File: config.mk
export PLATFORM = ihp-sg13g2
export DESIGN_NAME = paralelo_serial
export DESIGN_NICKNAME = d
export VERILOG_FILES = /design/src/rtl/paralelo_serial.sv
export SDC_FILE = /design/constraint.sdc
export NUM_CORES = 1
export LEC_CHECK = 0
export ABC_AREA = 0
export ABC_CLOCK_PERIOD_IN_PS = 2200
export BUFFER_PORTS_ARGS = -buffer_cell sg13g2_buf_2
export CORE_MARGIN = 22
export CORE_UTILIZATION = 40
export DETAILED_ROUTE_END_ITERATION = 10
export PLACE_DENSITY = 0.7
export SETUP_SLACK_MARGIN = 0.3
export SLEW_MARGIN = 20
export SYNTH_ARGS = -nofsm -noshare
export SYNTH_HDL_FRONTEND = slang
export SYNTH_SLANG_ARGS = --single-unit
File: constraint.sdc
create_clock -name clk -period 2.2 [get_ports clk]
set_clock_uncertainty 0.1 [all_clocks]
set_input_delay 0.11 -clock clk [delete_from_list [all_inputs] [get_ports clk]]
set_output_delay 0.11 -clock clk [all_outputs]
set_load 0.01 [all_outputs]
File: src/rtl/paralelo_serial.sv
// Parallel-to-serial converter: 4-word FIFO of 2-bit words drained MSB first,
// one bit per cycle, with a sticky overflow flag for words dropped while full.
module paralelo_serial (
  input  logic       clk,
  input  logic       reset,
  input  logic [1:0] dataIn,
  input  logic       validIN,
  output logic       serialOut,
  output logic       validSerial,
  output logic       empty,
  output logic       overflow
);

  typedef enum logic [1:0] {
    IDLE     = 2'd0,
    SEND_MSB = 2'd1,
    SEND_LSB = 2'd2
  } stateType;

  stateType   state;
  logic [1:0] mem [4];
  logic [1:0] wrPtr;
  logic [1:0] rdPtr;
  logic [2:0] count;
  logic [2:0] countNext;
  logic [1:0] shiftReg;
  logic [1:0] headWord;
  logic       popEn;
  logic       pushEn;
  logic       dropEn;

  // Pop decisions look at the occupancy before this edge's push, so a word
  // written this cycle can never be popped on the same edge.
  always_comb begin
    headWord  = mem[rdPtr];
    popEn     = ((state == IDLE) || (state == SEND_LSB)) && (count != 3'd0);
    pushEn    = validIN && ((count != 3'd4) || popEn);
    dropEn    = validIN && !pushEn;
    countNext = count;
    case ({pushEn, popEn})
      2'b10:   countNext = count + 3'd1;
      2'b01:   countNext = count - 3'd1;
      default: countNext = count;
    endcase
  end

  // Storage array carries data only; pointers and count define what is valid.
  always_ff @(posedge clk) begin
    if (pushEn && !reset) begin
      mem[wrPtr] <= dataIn;
    end
  end

  // Control, shift register and registered outputs
  always_ff @(posedge clk) begin
    if (reset) begin
      state       <= IDLE;
      wrPtr       <= 2'd0;
      rdPtr       <= 2'd0;
      count       <= 3'd0;
      shiftReg    <= 2'd0;
      overflow    <= 1'b0;
      serialOut   <= 1'b0;
      validSerial <= 1'b0;
      empty       <= 1'b1;
    end else begin
      if (pushEn) begin
        wrPtr <= wrPtr + 2'd1;
      end
      if (popEn) begin
        rdPtr <= rdPtr + 2'd1;
      end
      if (dropEn) begin
        overflow <= 1'b1;
      end
      count <= countNext;
      empty <= (countNext == 3'd0);

      case (state)
        IDLE, SEND_LSB: begin
          if (popEn) begin
            shiftReg    <= headWord;
            state       <= SEND_MSB;
            serialOut   <= headWord[1];
            validSerial <= 1'b1;
          end else begin
            state       <= IDLE;
            serialOut   <= 1'b0;
            validSerial <= 1'b0;
          end
        end
        SEND_MSB: begin
          state       <= SEND_LSB;
          serialOut   <= shiftReg[0];
          validSerial <= 1'b1;
        end
        default: begin
          state       <= IDLE;
          serialOut   <= 1'b0;
          validSerial <= 1'b0;
        end
      endcase
    end
  end

endmodule
# ---- Word-level counts from Yosys, hierarchy flattened
# Memory sizes are Yosys's and may differ from the RTL's. A register that Yosys moved wholly into a read port is not among the register bits.
# Index checks and enable logic that the tools add are counted.
dict set report totals {
  mem_bits_rw 8
  word_cells 43
  register_bits 14
  mem_count 1
  inputBits 5
}
dict set report classes {
  n_eq_ne 5
  muxes 11
  add_sub_neg 4
  n_reduce_logical 13
}
# name depth word_bits read_ports rd_clocked_by_memory_dff write_ports line
set mem_list {}
lappend mem_list {mem 4 2 1 1 1 21} ;# logic [1:0] mem [4];
# operator count
set op_table {}
lappend op_table {{3-bit one-hot mux with 2 select lines} 1}
lappend op_table {{1-bit two-way mux} 5}
lappend op_table {{2-bit by 1-bit adder with 2-bit output, second input constant} 2}
lappend op_table {{2-bit by 1-bit equality test with 1-bit output, second input constant} 2}
lappend op_table {{2-bit equality test, second input constant} 2}
lappend op_table {{1-bit logical AND} 4}
lappend op_table {{2-bit two-way mux} 2}
lappend op_table {{1-bit one-hot mux with 2 select lines} 2}
lappend op_table {{2-bit one-hot mux with 2 select lines} 1}
lappend op_table {{3-bit by 1-bit adder with 3-bit output, second input constant} 1}
lappend op_table {{3-bit zero test} 1}
lappend op_table {{3-bit inequality test, second input constant} 1}
lappend op_table {{3-bit nonzero test} 1}
lappend op_table {{3-bit by 1-bit subtractor with 3-bit output, second input constant} 1}
lappend op_table {{1-bit zero test} 2}
lappend op_table {{2-bit zero test} 1}
lappend op_table {{1-bit logical OR} 2}
lappend op_table {{2-bit AND reduction} 1}
lappend op_table {{2-bit OR reduction} 1}

# ---- Logic depth before layout (Yosys ltp)
# Gate-level depths: netlist (run 1).
dict set report logic_depth {
  depth_word 8
  mapped_depth 5
  mapped_depth_nobuf 4
}

# ---- Worst setup path before layout (run 1)
# Ideal clock, no wire load.
dict set report synth_timing {
  kind {register to register}
  start {reg count[1]}
  end {mem mem[1][0]}
  t_arrival_ps 829
  setup_ps 122
  path_slack_ps 1149
  period_less_slack_ps 1051
  required_ps 1978
  path_stages_with_launch 5
  path_buffers 0
  path_cell_list {dfrbpq_1 nor2_1 a21o_2 nor4_2 mux2_1}
}
dict set report synth_via {
  elab_chain_len 7
}
# item line
set synth_rtl {}
lappend synth_rtl {{start: declaration} 24} ;# logic [2:0] count;
lappend synth_rtl {{start signal: assignment} 76} ;# count <= countNext;
lappend synth_rtl {{3-bit nonzero test} 36} ;# popEn = ((state == IDLE) || (state == SEND_LSB)) && (count != 3'd0);
lappend synth_rtl {{1-bit logical AND} 36}
lappend synth_rtl {{1-bit logical OR *} 37} ;# pushEn = validIN && ((count != 3'd4) || popEn);
lappend synth_rtl {{1-bit logical AND *} 37}
lappend synth_rtl {{1-bit logical AND *} 49} ;# if (pushEn && !reset) begin
lappend synth_rtl {{1-bit two-way mux *} 49}
lappend synth_rtl {{1-bit two-way mux (implied by the code) *} 50} ;# mem[wrPtr] <= dataIn;
lappend synth_rtl {{end: declaration} 21}
# Every way passes the cells marked *; elsewhere a longest branch is shown, timed or not.

# ---- Worst setup path after layout (run 1)
# Same ends and word-level chain as after synthesis.

==> results of run 1 <==
[power by group]
part / internal (mW) / switching (mW)
sequential: 0.665 / 0.0225
combinational: 0.0474 / 0.0356
clock: 0.0837 / 0.0864
[area by class of cell]
cell class                 count  area [um2]
fill                         288        2510
tie                           24         174
clock buffer                   5        72.6
inverter                       7        38.1
multi-input combinational     63         767
timing repair buffer          11        94.3
sequential                    24        1180
[worst register-to-register path: cells and delay by family, from the launching register on]
kind | cells | stage delay, ps
AND/OR/NAND/NOR | 2 | 320
AO/OA/AOI/OAI | 1 | 190
multiplexers | 1 | 210
flip-flops | 1 | 270
[cell families (layout without fill, tap and decap cells)]
family,after synthesis,in the layout,share of synthesized area
buffers and inverters,10,23,0.0385
and+or+nand+nor,36,36,0.169
AOI/OAI and AO/OA,13,13,0.0697
DFF,24,24,0.580
other,1,24,0.00358
xor gates and xnor gates,3,3,0.0215
muxes,11,11,0.118
[metal layers]
layer   vias up  global-route usage  wire length, um
Metal1      414                   -                -
Metal2      299              0.0894             1560
Metal3        9              0.0443             1120
Metal4        0                   0               30
Metal5        -                   0                0
[registers in the layout (all words and copies together), names as in the netlist, 2 cells and up, named ones only]
| name | count |
|---|---|
| mem | 8 |
| count | 3 |
| rdPtr | 2 |
| state | 2 |
| wrPtr | 2 |
[worst paths after layout]
| check | endpoint | slack, ps | cells past startpoint |
|---|---|---|---|
| worst max register to register | mem[1][0]$_DFFE_PP_ | 1000 | 4 |
| worst max-delay path | mem[1][0]$_DFFE_PP_ | 1000 | 4 |
| worst min-delay path | count[0]$_SDFF_PP0_ | 40 | 2 |
| worst min register to register | state[1]$_SDFF_PP0_ | 170 | 1 |
[cells in the final DEF, fill, tap and decap left out, drive strengths merged, types with 2 or more instances in the layout]
| master | netlist | final |
|---|---|---|
| buf | 3 | 16 |
| a21oi | 5 | 5 |
| mux4 | 2 | 2 |
| nand2 | 3 | 3 |
| inv | 7 | 7 |
| o21ai | 2 | 2 |
| a22oi | 2 | 2 |
| and2 | 3 | 3 |
| a221oi | 2 | 2 |
| a21o | 2 | 2 |
| nor3 | 5 | 5 |
| nand3 | 3 | 3 |
| nor2 | 12 | 12 |
| tiehi | 1 | 24 |
| xnor2 | 3 | 3 |
| nor4 | 4 | 4 |
| dfrbpq | 24 | 24 |
| mux2 | 9 | 9 |
[per-stage QoR]
stage / area [um2] / total power, mW / hold slack [ps] / setup slack (ps) / instances
5_1_grt: 2320 / 0.977 / 30.5 / 943 / 134
3_3_place_gp: 2250 / 0.775 / 161 / 1080 / 129
4_1_cts: 2320 / 0.950 / 26.9 / 1030 / 134
6_report: 2320 / 0.941 / 36.1 / 1000 / 134
3_5_place_dp: 2250 / 0.779 / 161 / 1050 / 129
2_1_floorplan: 2200 / 0.755 / 96.7 / 1150 / 121
==> key figures, run 1 <==
Outcome
  – Status: finished clean

Worst hold path
  – Worst Hold Launch: validIN
  – Hold/Removal Path Class: in2reg

STA
  – Worst slew pin tran: between 200 and 300 ps
  – Slew HR: 0.893
  – Fmax: 837 MHz
  – RSZ-0062 raised after global routing: no
  – Fin. Hold Viols: 0
  – Fin crit share: 0.543
  – Setup violations, final: 0
  – Setup tns final: 0 ps
  – Max-fanout violation count: 0
  – Slew Limit Fails: 0
  – Crit path time final: 1200 ps

Synth
  – Synth Flop Type: dfrbpq_1
  – FF+latch count, synth: 24
  – Syn avg cell area: a little over 20 um2
  – Top-count cell post-synth: dfrbpq_1
  – Synth top area cells: dfrbpq_1, mux2_1, nor2_1
  – Top cells by count, synth: dfrbpq_1, nor2_1, mux2_1, inv_1
  – Register area share after synthesis: 0.580
  – Warnings from Yosys: 1
  – Synth top area share: 0.580
  – Synth Instances: 98
  – Post-Synthesis Cell Area: 0.00203 mm2
  – Unique masters post-synth: 28
  – Cell taking the most area after synthesis: dfrbpq_1

Global routing
  – Initial antenna violation count: 0
  – Overall Global Routing Usage: 0.0319
  – Total gr overflow: 0
  – Vias in the first global route: just under 800
  – Global-route wire length before repair: 4720 um
  – Largest net degree at the start of global routing: 9

Die
  – Initial Utilization: 0.420
  – Tapcells: 0
  – # rows: 18
  – Die Height: 115 um
  – DIE WIDTH: between 100 and 150 um
  – IO Count: 9
  – Die area: around 0.013 mm2
  – Core area: between 0.004 and 0.005 mm2

Worst setup path
  – Critical Path Start Type: register
  – Worst endpoint required time: roughly 2200 ps
  – Max Fanout on Critical Path: 8
  – Worst path arrival time: ~1200 ps
  – Setup CP Type: reg2reg
  – Worst Setup SP: count[1]$_SDFF_PP0_
  – Critical-path cell list: nor2_1 -> a21o_2 -> nor4_2 -> mux2_1
  – R2r startpoint: count[1]$_SDFF_PP0_
  – Crit. End Element: register
  – CP bufs+invs: 0
  – CP max stage cell: dfrbpq_1
  – Delay-heaviest family, CP: simple AND/OR/NAND/NOR gates
  – CP peak stage delay: 270 ps

Layout
  – ANT cells: 0
  – Share of layout cells above drive strength 1: 0.119
  – NumNets Final: 141
  – Core Util, Final: 0.480
  – Area growth syn-to-layout: 14.5%

Clock network
  – Clk pin slew, worst setup/hold paths: roughly 50 ps
  – CTS tree: built
  – Worst skew pair latency: around 190 ps
  – CTS H-tree lvls: 2
  – Worst-case clock buffer depth: 2
  – Post-CTS sizing: 0
  – Clock sinks: 24
  – CTS Buf Count: 5
  – Clock root cell: buf_4
  – Setup bufs post-CTS: 0
  – CTS Hold Bufs: 0

Flow run
  – Max-cap violations: 0

Power and ir drop
  – P per Cell Area: 405 mW/mm2
  – LEAKAGE: 164 nW
  – VDD IR max: between 3000 and 4000 uV

Routing
  – DR WL/cell: 20.2 um
  – Vias: approximately 720
  – Drt first-iter violations: 55
  – Detail Route Antenna Nets: 0
  – DR vias/cell: 5.39
  – Drt total wl: around 2700 um
  – DRC viols: 0
  – First-pass iteration count of the detailed router: 4

Placement
  – RePlAce Congestion: 0.474
  – Port Buffers: 8
  – Final HPWL DP: approximately 2100 um
Note: power is estimated with default switching activity, not from simulation.
==> run 2: changes to the inputs <==
--- a/config.mk
+++ b/config.mk
@@ -6,7 +6,7 @@
 export NUM_CORES = 1
 export LEC_CHECK = 0
 export ABC_AREA = 0
-export ABC_CLOCK_PERIOD_IN_PS = 2200
+export ABC_CLOCK_PERIOD_IN_PS = 1200
 export BUFFER_PORTS_ARGS = -buffer_cell sg13g2_buf_2
 export CORE_MARGIN = 22
 export CORE_UTILIZATION = 40
==> constraint.sdc (replaced) <==
create_clock -name clk -period 1.2 [get_ports clk]
set_clock_uncertainty 0.1 [all_clocks]
set_input_delay 0.06 -clock clk [delete_from_list [all_inputs] [get_ports clk]]
set_output_delay 0.06 -clock clk [all_outputs]
set_load 0.01 [all_outputs]
==> run 2 against run 1 <==
Worst hold slack got worse by 11 ps; sequential share of layout area decreased by 7.3 points; routed wire length increased by 37%; power increased by 89%; combinational power increased by 140%; first-iteration DRC count increased by 93%; core utilization increased by 8.5 points; sequential power increased by 83%; clock power increased by 90%; fmax increased by 14%; critical path type unchanged; critical endpoint is now shiftReg[0]$_SDFFE_PP0P_.
==> key figures, run 2 (same netlist as run 1, synthesis figures left out) <==
Worst hold path
  – Min-Delay Path Depth: 3
  – Hold Path End: overflow$_SDFFE_PP0P_
  – Hold/Removal Path Class: in2reg
  – Worst Hold Launch: validIN

Worst setup path
  – Max Fanout on Critical Path: 4
  – Crit. End Element: register
  – R2R cell count: 7
  – R2R Setup Slk: around 160 ps
  – Worst path arrival time: slightly above 1000 ps
  – Setup CP Type: reg2reg
  – Worst Setup SP: count[2]$_SDFF_PP0_
  – Worst endpoint required time: about 1200 ps
  – End of the worst register-to-register path: shiftReg[0]$_SDFFE_PP0P_
  – Critical Path Start Type: register
  – R2r startpoint: count[2]$_SDFF_PP0_

Die
  – Initial Utilization: 0.420
  – Core area: between 0.004 and 0.005 mm2
  – Tapcells: 0
  – # rows: 18
  – DIE WIDTH: approximately 120 um
  – Die Height: between 100 and 150 um
  – Die area: 0.0133 mm2
  – IO Count: 9

Global routing
  – Total gr overflow: 0
  – Overall Global Routing Usage: 0.0378
  – Global-route wire length before repair: between 5000 and 6000 um
  – Largest net degree at the start of global routing: 9
  – Initial antenna violation count: 0
  – Vias in the first global route: roughly 900

Layout
  – NumNets Final: approximately 170
  – Core Util, Final: 0.565
  – Commonest non-fill, non-tap cells in the layout: tiehi, dfrbpq_1, buf_1, buf_2
  – Multi-input logic area: 835 um2
  – Most flops, register: mem
  – Share of layout cells above drive strength 1: 0.272
  – Most common cell after layout, fill and taps aside: tiehi
  – Max reg flops: 8
  – Area growth syn-to-layout: 34.7%
  – Register area: 0.00118 mm2
  – Filler instances: about 240
  – Biggest regs: mem x8, count x3
  – ANT cells: 0
  – Cell Count, Final, Fillers Out: about 160

Clock network
  – CTS tree: built
  – Worst-case clock buffer depth: 2
  – CTS Buf Count: 5
  – Clock root cell: buf_4
  – Worst skew pair latency: about 190 ps
  – CTS H-tree lvls: 2
  – Clock sinks: 24
  – Clk pin slew, worst setup/hold paths: approximately 40 ps

Routing
  – Metal3 WL: roughly 1400 um
  – Detail Route Antenna Nets: 0
  – DRC viols: 0
  – Drt total wl: 3710 um
  – Metal2 WL: approximately 2200 um
  – DR WL/cell: around 23 um
  – First-pass iteration count of the detailed router: 4
  – Vias: between 900 and 1,000
  – Drt first-iter violations: 106
  – Metal4 WL: roughly 130 um
  – DR vias/cell: between 5 and 6

Placement
  – Final HPWL DP: between 2000 and 2500 um
  – Port Buffers: 8
  – RePlAce Congestion: between 0.4 and 0.5
  – Number of cells after detailed placement: about 130

STA
  – Max-fanout violation count: 0
  – Crit path time final: 1040 ps
  – Fmax: roughly 960 MHz
  – RSZ-0062 raised after global routing: yes
  – Fin crit share: 0.870
  – Setup tns final: 0 ps
  – Setup violations, final: 0
  – Worst slew pin tran: between 150 and 200 ps
  – Slew Limit Fails: 0
  – Fin. Hold Viols: 0
  – Slew HR: 0.921

Power and ir drop
  – Gate power share: 0.111
  – Clock Power Share: 0.182
  – Sw Ratio: 0.165
  – VDD IR max: about 5400 uV
  – P per Cell Area: between 600 and 700 mW/mm2
  – P_sw: 295 uW
  – Sequential share of power: 0.708
  – P_int: 1.49 mW
  – LEAKAGE: about 150 nW

Flow run
  – Max-cap violations: 0

Outcome
  – Status: finished clean
[run 2: cell types whose count changed in the layout (fill, tap and decap cells not counted), sizes merged]
cell         previous run  this run
buf                    16        41
dlygate4sd3             0         3
[run 2: power groups by stage]
| stage | clock, mW | combinational [mW] | sequential (mW) |
|---|---|---|---|
| floorplan | 0 | 0.123 | 1.26 |
| global placement | 0 | 0.146 | 1.28 |
| detailed placement | 0 | 0.150 | 1.28 |
| CTS | 0.336 | 0.168 | 1.26 |
| global route | 0.365 | 0.213 | 1.27 |
| finish | 0.323 | 0.197 | 1.26 |
[run 2: critical path: stages (launching register included)]
cell and delay, ps:
dfrbpq_2 200, buf_8 80, buf_8 70, nor3_2 180
nor2_2 110, buf_1 100, nand2_2 40, a21oi_1 60
[run 2: per-stage QoR]
step	setup slack [ps]	power (mW)	hold WS, ps	area, um2
after floorplan	169	1.38	46.7	2200
after global placement	129	1.42	158	2260
after detailed placement	70.5	1.43	159	2260
after CTS	155	1.77	-16.5	2570
after global routing	122	1.85	34.3	2730
final	155	1.78	25.0	2730
[run 2: timing repair]
item                                    CTS  global route
pin swaps                                 8            11
setup buffers                            21             4
endpoints found under the setup margin   21            21
gates resized for setup                  18            14
endpoints found under the hold margin     9             4
hold buffers                              2             1
[run 2: per-layer routing]
| metal | track usage | part of all wire |
|---|---|---|
| Metal2 | 0.108 | 0.60 |
| Metal5 | 0 | 0 |
| Metal4 | 0 | 0.034 |
| Metal3 | 0.0509 | 0.37 |
[run 2: worst max-delay path by stage]
stage | endpoint | slack [ps] | cells after the start
2_1_floorplan | mem[1][0]$_DFFE_PP_ | 170 | 5
3_3_place_gp | mem[1][1]$_DFFE_PP_ | 130 | 4
3_5_place_dp | mem[1][1]$_DFFE_PP_ | 70 | 4
4_1_cts | mem[1][1]$_DFFE_PP_ | 160 | 4
5_1_grt | mem[1][1]$_DFFE_PP_ | 120 | 4
6_report | shiftReg[0]$_SDFFE_PP0P_ | 160 | 7
[run 2: area by class of cell]
cell class,count,area share
repair buffers,39,0.155
flip-flops and latches,24,0.433
multi-input cells,63,0.305
inverters,7,0.0166
clock buffers,5,0.0266
tie cells,24,0.0637
==> run 3: changes to the inputs <==
--- a/config.mk
+++ b/config.mk
@@ -10,6 +10,7 @@
 export BUFFER_PORTS_ARGS = -buffer_cell sg13g2_buf_2
 export CORE_MARGIN = 22
 export CORE_UTILIZATION = 40
+export CTS_BUF_LIST = sg13g2_buf_8 sg13g2_buf_16
 export DETAILED_ROUTE_END_ITERATION = 10
 export PLACE_DENSITY = 0.7
 export SETUP_SLACK_MARGIN = 0.3
==> constraint.sdc (replaced) <==
create_clock -name clk -period 1.2 [get_ports clk]
set_clock_uncertainty 0.1 [all_clocks]
set_input_delay 0 -clock clk [delete_from_list [all_inputs] [get_ports clk]]
set_output_delay 0 -clock clk [all_outputs]
set_load 0.01 [all_outputs]
==> run 3 against run 2 <==
Worst hold slack improved by 0.92 ps; non-clock buffer count shrank 6; final cell count fell by 3.7%; power up 9.3%; via count fell by 4.6%; clock-buffer cell count is the same; critical path depth fell by 2; design area decreased by 1.9%; critical path type unchanged; die area is the same; routed wire length is 11% lower; fmax is 1.3% lower.
==> key figures, run 3 (same netlist as run 1, synthesis figures left out) <==
STA
  – Max-fanout violation count: 0
  – Setup tns final: 0 ps
  – Slew HR: 0.920
  – Fin crit share: 0.882
  – Crit path time final: approximately 1100 ps
  – Worst slew pin tran: 201 ps
  – Setup violations, final: 0
  – Fmax: 945 MHz
  – RSZ-0062 raised after global routing: yes
  – Fin. Hold Viols: 0
  – Slew Limit Fails: 0

Layout
  – Most common cell after layout, fill and taps aside: tiehi
  – Area growth syn-to-layout: 32.2%
  – Filler instances: about 260
  – Most flops, register: mem
  – Commonest non-fill, non-tap cells in the layout: tiehi, dfrbpq_1, buf_1, buf_2, nor2_1
  – ANT cells: 0
  – Post-Layout Inst Area: 0.00268 mm2
  – Multi-input logic area: roughly 800 um2
  – Register area: approximately 0.0012 mm2
  – Biggest regs: mem x8, count x3
  – NumNets Final: ~160
  – Max reg flops: 8
  – Share of layout cells above drive strength 1: 0.231

Clock network
  – Clock sinks: 24
  – Worst-case clock buffer depth: 2
  – Worst skew pair latency: 140 ps
  – Clk pin slew, worst setup/hold paths: ~30 ps
  – Clock root cell: buf_8
  – CTS tree: built
  – CTS Buf Count: 5
  – CTS H-tree lvls: 2

Die
  – Initial Utilization: 0.420
  – # rows: 18
  – Core area: a little under 0.005 mm2
  – Die Height: around 120 um
  – Die area: between 0.01 and 0.015 mm2
  – IO Count: 9
  – Tapcells: 0
  – DIE WIDTH: 115 um

Routing
  – DR WL/cell: around 21 um
  – First-pass iteration count of the detailed router: 4
  – Drt first-iter violations: a little over 60
  – Vias: 870
  – DRC viols: 0
  – Drt total wl: roughly 3300 um
  – Detail Route Antenna Nets: 0
  – DR vias/cell: ~5.6

Worst setup path
  – Worst path arrival time: 980 ps
  – Max Fanout on Critical Path: 3
  – Setup CP Type: reg2reg
  – CP max stage cell: dfrbpq_2
  – Critical Path Start Type: register
  – Crit. End Element: register
  – Critical-path cell list: and2_1 -> a21o_2 -> buf_1 -> nor4_2 -> mux2_1
  – Worst endpoint required time: 1120 ps
  – CP peak stage delay: between 150 and 200 ps

Flow run
  – Max-cap violations: 0

Global routing
  – Total gr overflow: 0
  – Overall Global Routing Usage: 0.0385
  – Largest net degree at the start of global routing: 9
  – Vias in the first global route: 940
  – Global-route wire length before repair: 5670 um
  – Initial antenna violation count: 0

Power and ir drop
  – Total Power: roughly 2 mW
  – LEAKAGE: roughly 150 nW
  – P per Cell Area: slightly above 700 mW/mm2
  – VDD IR max: around 2300 uV

Placement
  – Cell area after placement: about 0.0023 mm2
  – Final HPWL DP: 2060 um
  – Port Buffers: 8
  – RePlAce Congestion: about 0.47

Outcome
  – Status: finished clean

Worst hold path
  – Hold/Removal Path Class: in2reg
-- run 3: cell count changes in the layout (fill, tap and decap cells not counted), moves of 3 or more --
cell | previous run | this run
buf_1 | 18 | 15
buf_2 | 14 | 11
buf_4 | 5 | 0
buf_8 | 3 | 9
-- run 3: metal layers --
layer   up-vias  routed length [um]  GRT usage
Metal5        -                   0          0
Metal4        0                 156    0.00246
Metal3       29                1230     0.0504
Metal2      377                1940      0.109
Metal1      464                   -          -
-- run 3: metrics by stage --
stage                     worst slack [ps]  utilization  instances  hold slack, ps
after CTS                              153        0.548        154           -22.0
after global routing                  88.7        0.555        156            37.1
after global placement                 129        0.466        129             113
after floorplan                        169            -        121           -13.3
final                                  142        0.555        156            25.9
after detailed placement              62.2        0.466        129             116
-- run 3: cell type report --
type | instances | area share
Multi-Input combinational cell | 63 | 0.304
Sequential cell | 24 | 0.441
Tie cell | 24 | 0.0650
Timing Repair Buffer | 33 | 0.131
Inverter | 7 | 0.0149
Clock buffer | 5 | 0.0440
-- run 3: final timing paths --
path / start / end / slack, ps / cells past startpoint
hold / removal: validIN / count[1]$_SDFF_PP0_ / 30 / 3
setup reg to reg: count[2]$_SDFF_PP0_ / mem[3][1]$_DFFE_PP_ / 140 / 5
hold reg to reg: state[1]$_SDFF_PP0_ / state[1]$_SDFF_PP0_ / 160 / 1
setup / recovery: count[2]$_SDFF_PP0_ / mem[3][1]$_DFFE_PP_ / 140 / 5
-- run 3: report_power, final --
group / internal, mW / switching [mW]
combinational: 0.108 / 0.0756
sequential: 1.23 / 0.0398
clock: 0.307 / 0.190
total: 1.64 / 0.305
-- run 3: repair_timing --
| item | CTS | global route |
|---|---|---|
| endpoints found under the hold margin | 10 | 4 |
| resized for setup | 20 | 2 |
| hold buffers | 2 | 1 |
| setup buffers | 18 | 1 |
| endpoints found under the setup margin | 21 | 22 |
| pin swaps | 13 | 11 |
-- run 3: critical path, delay by kind of cell, from the launching register on --
family                 cells  cell delay, ps
multiplexers               1             190
AND/OR/NAND/NOR            2             220
buffers and inverters      1              80
AO/OA/AOI/OAI              1             160
flip-flops                 1             190
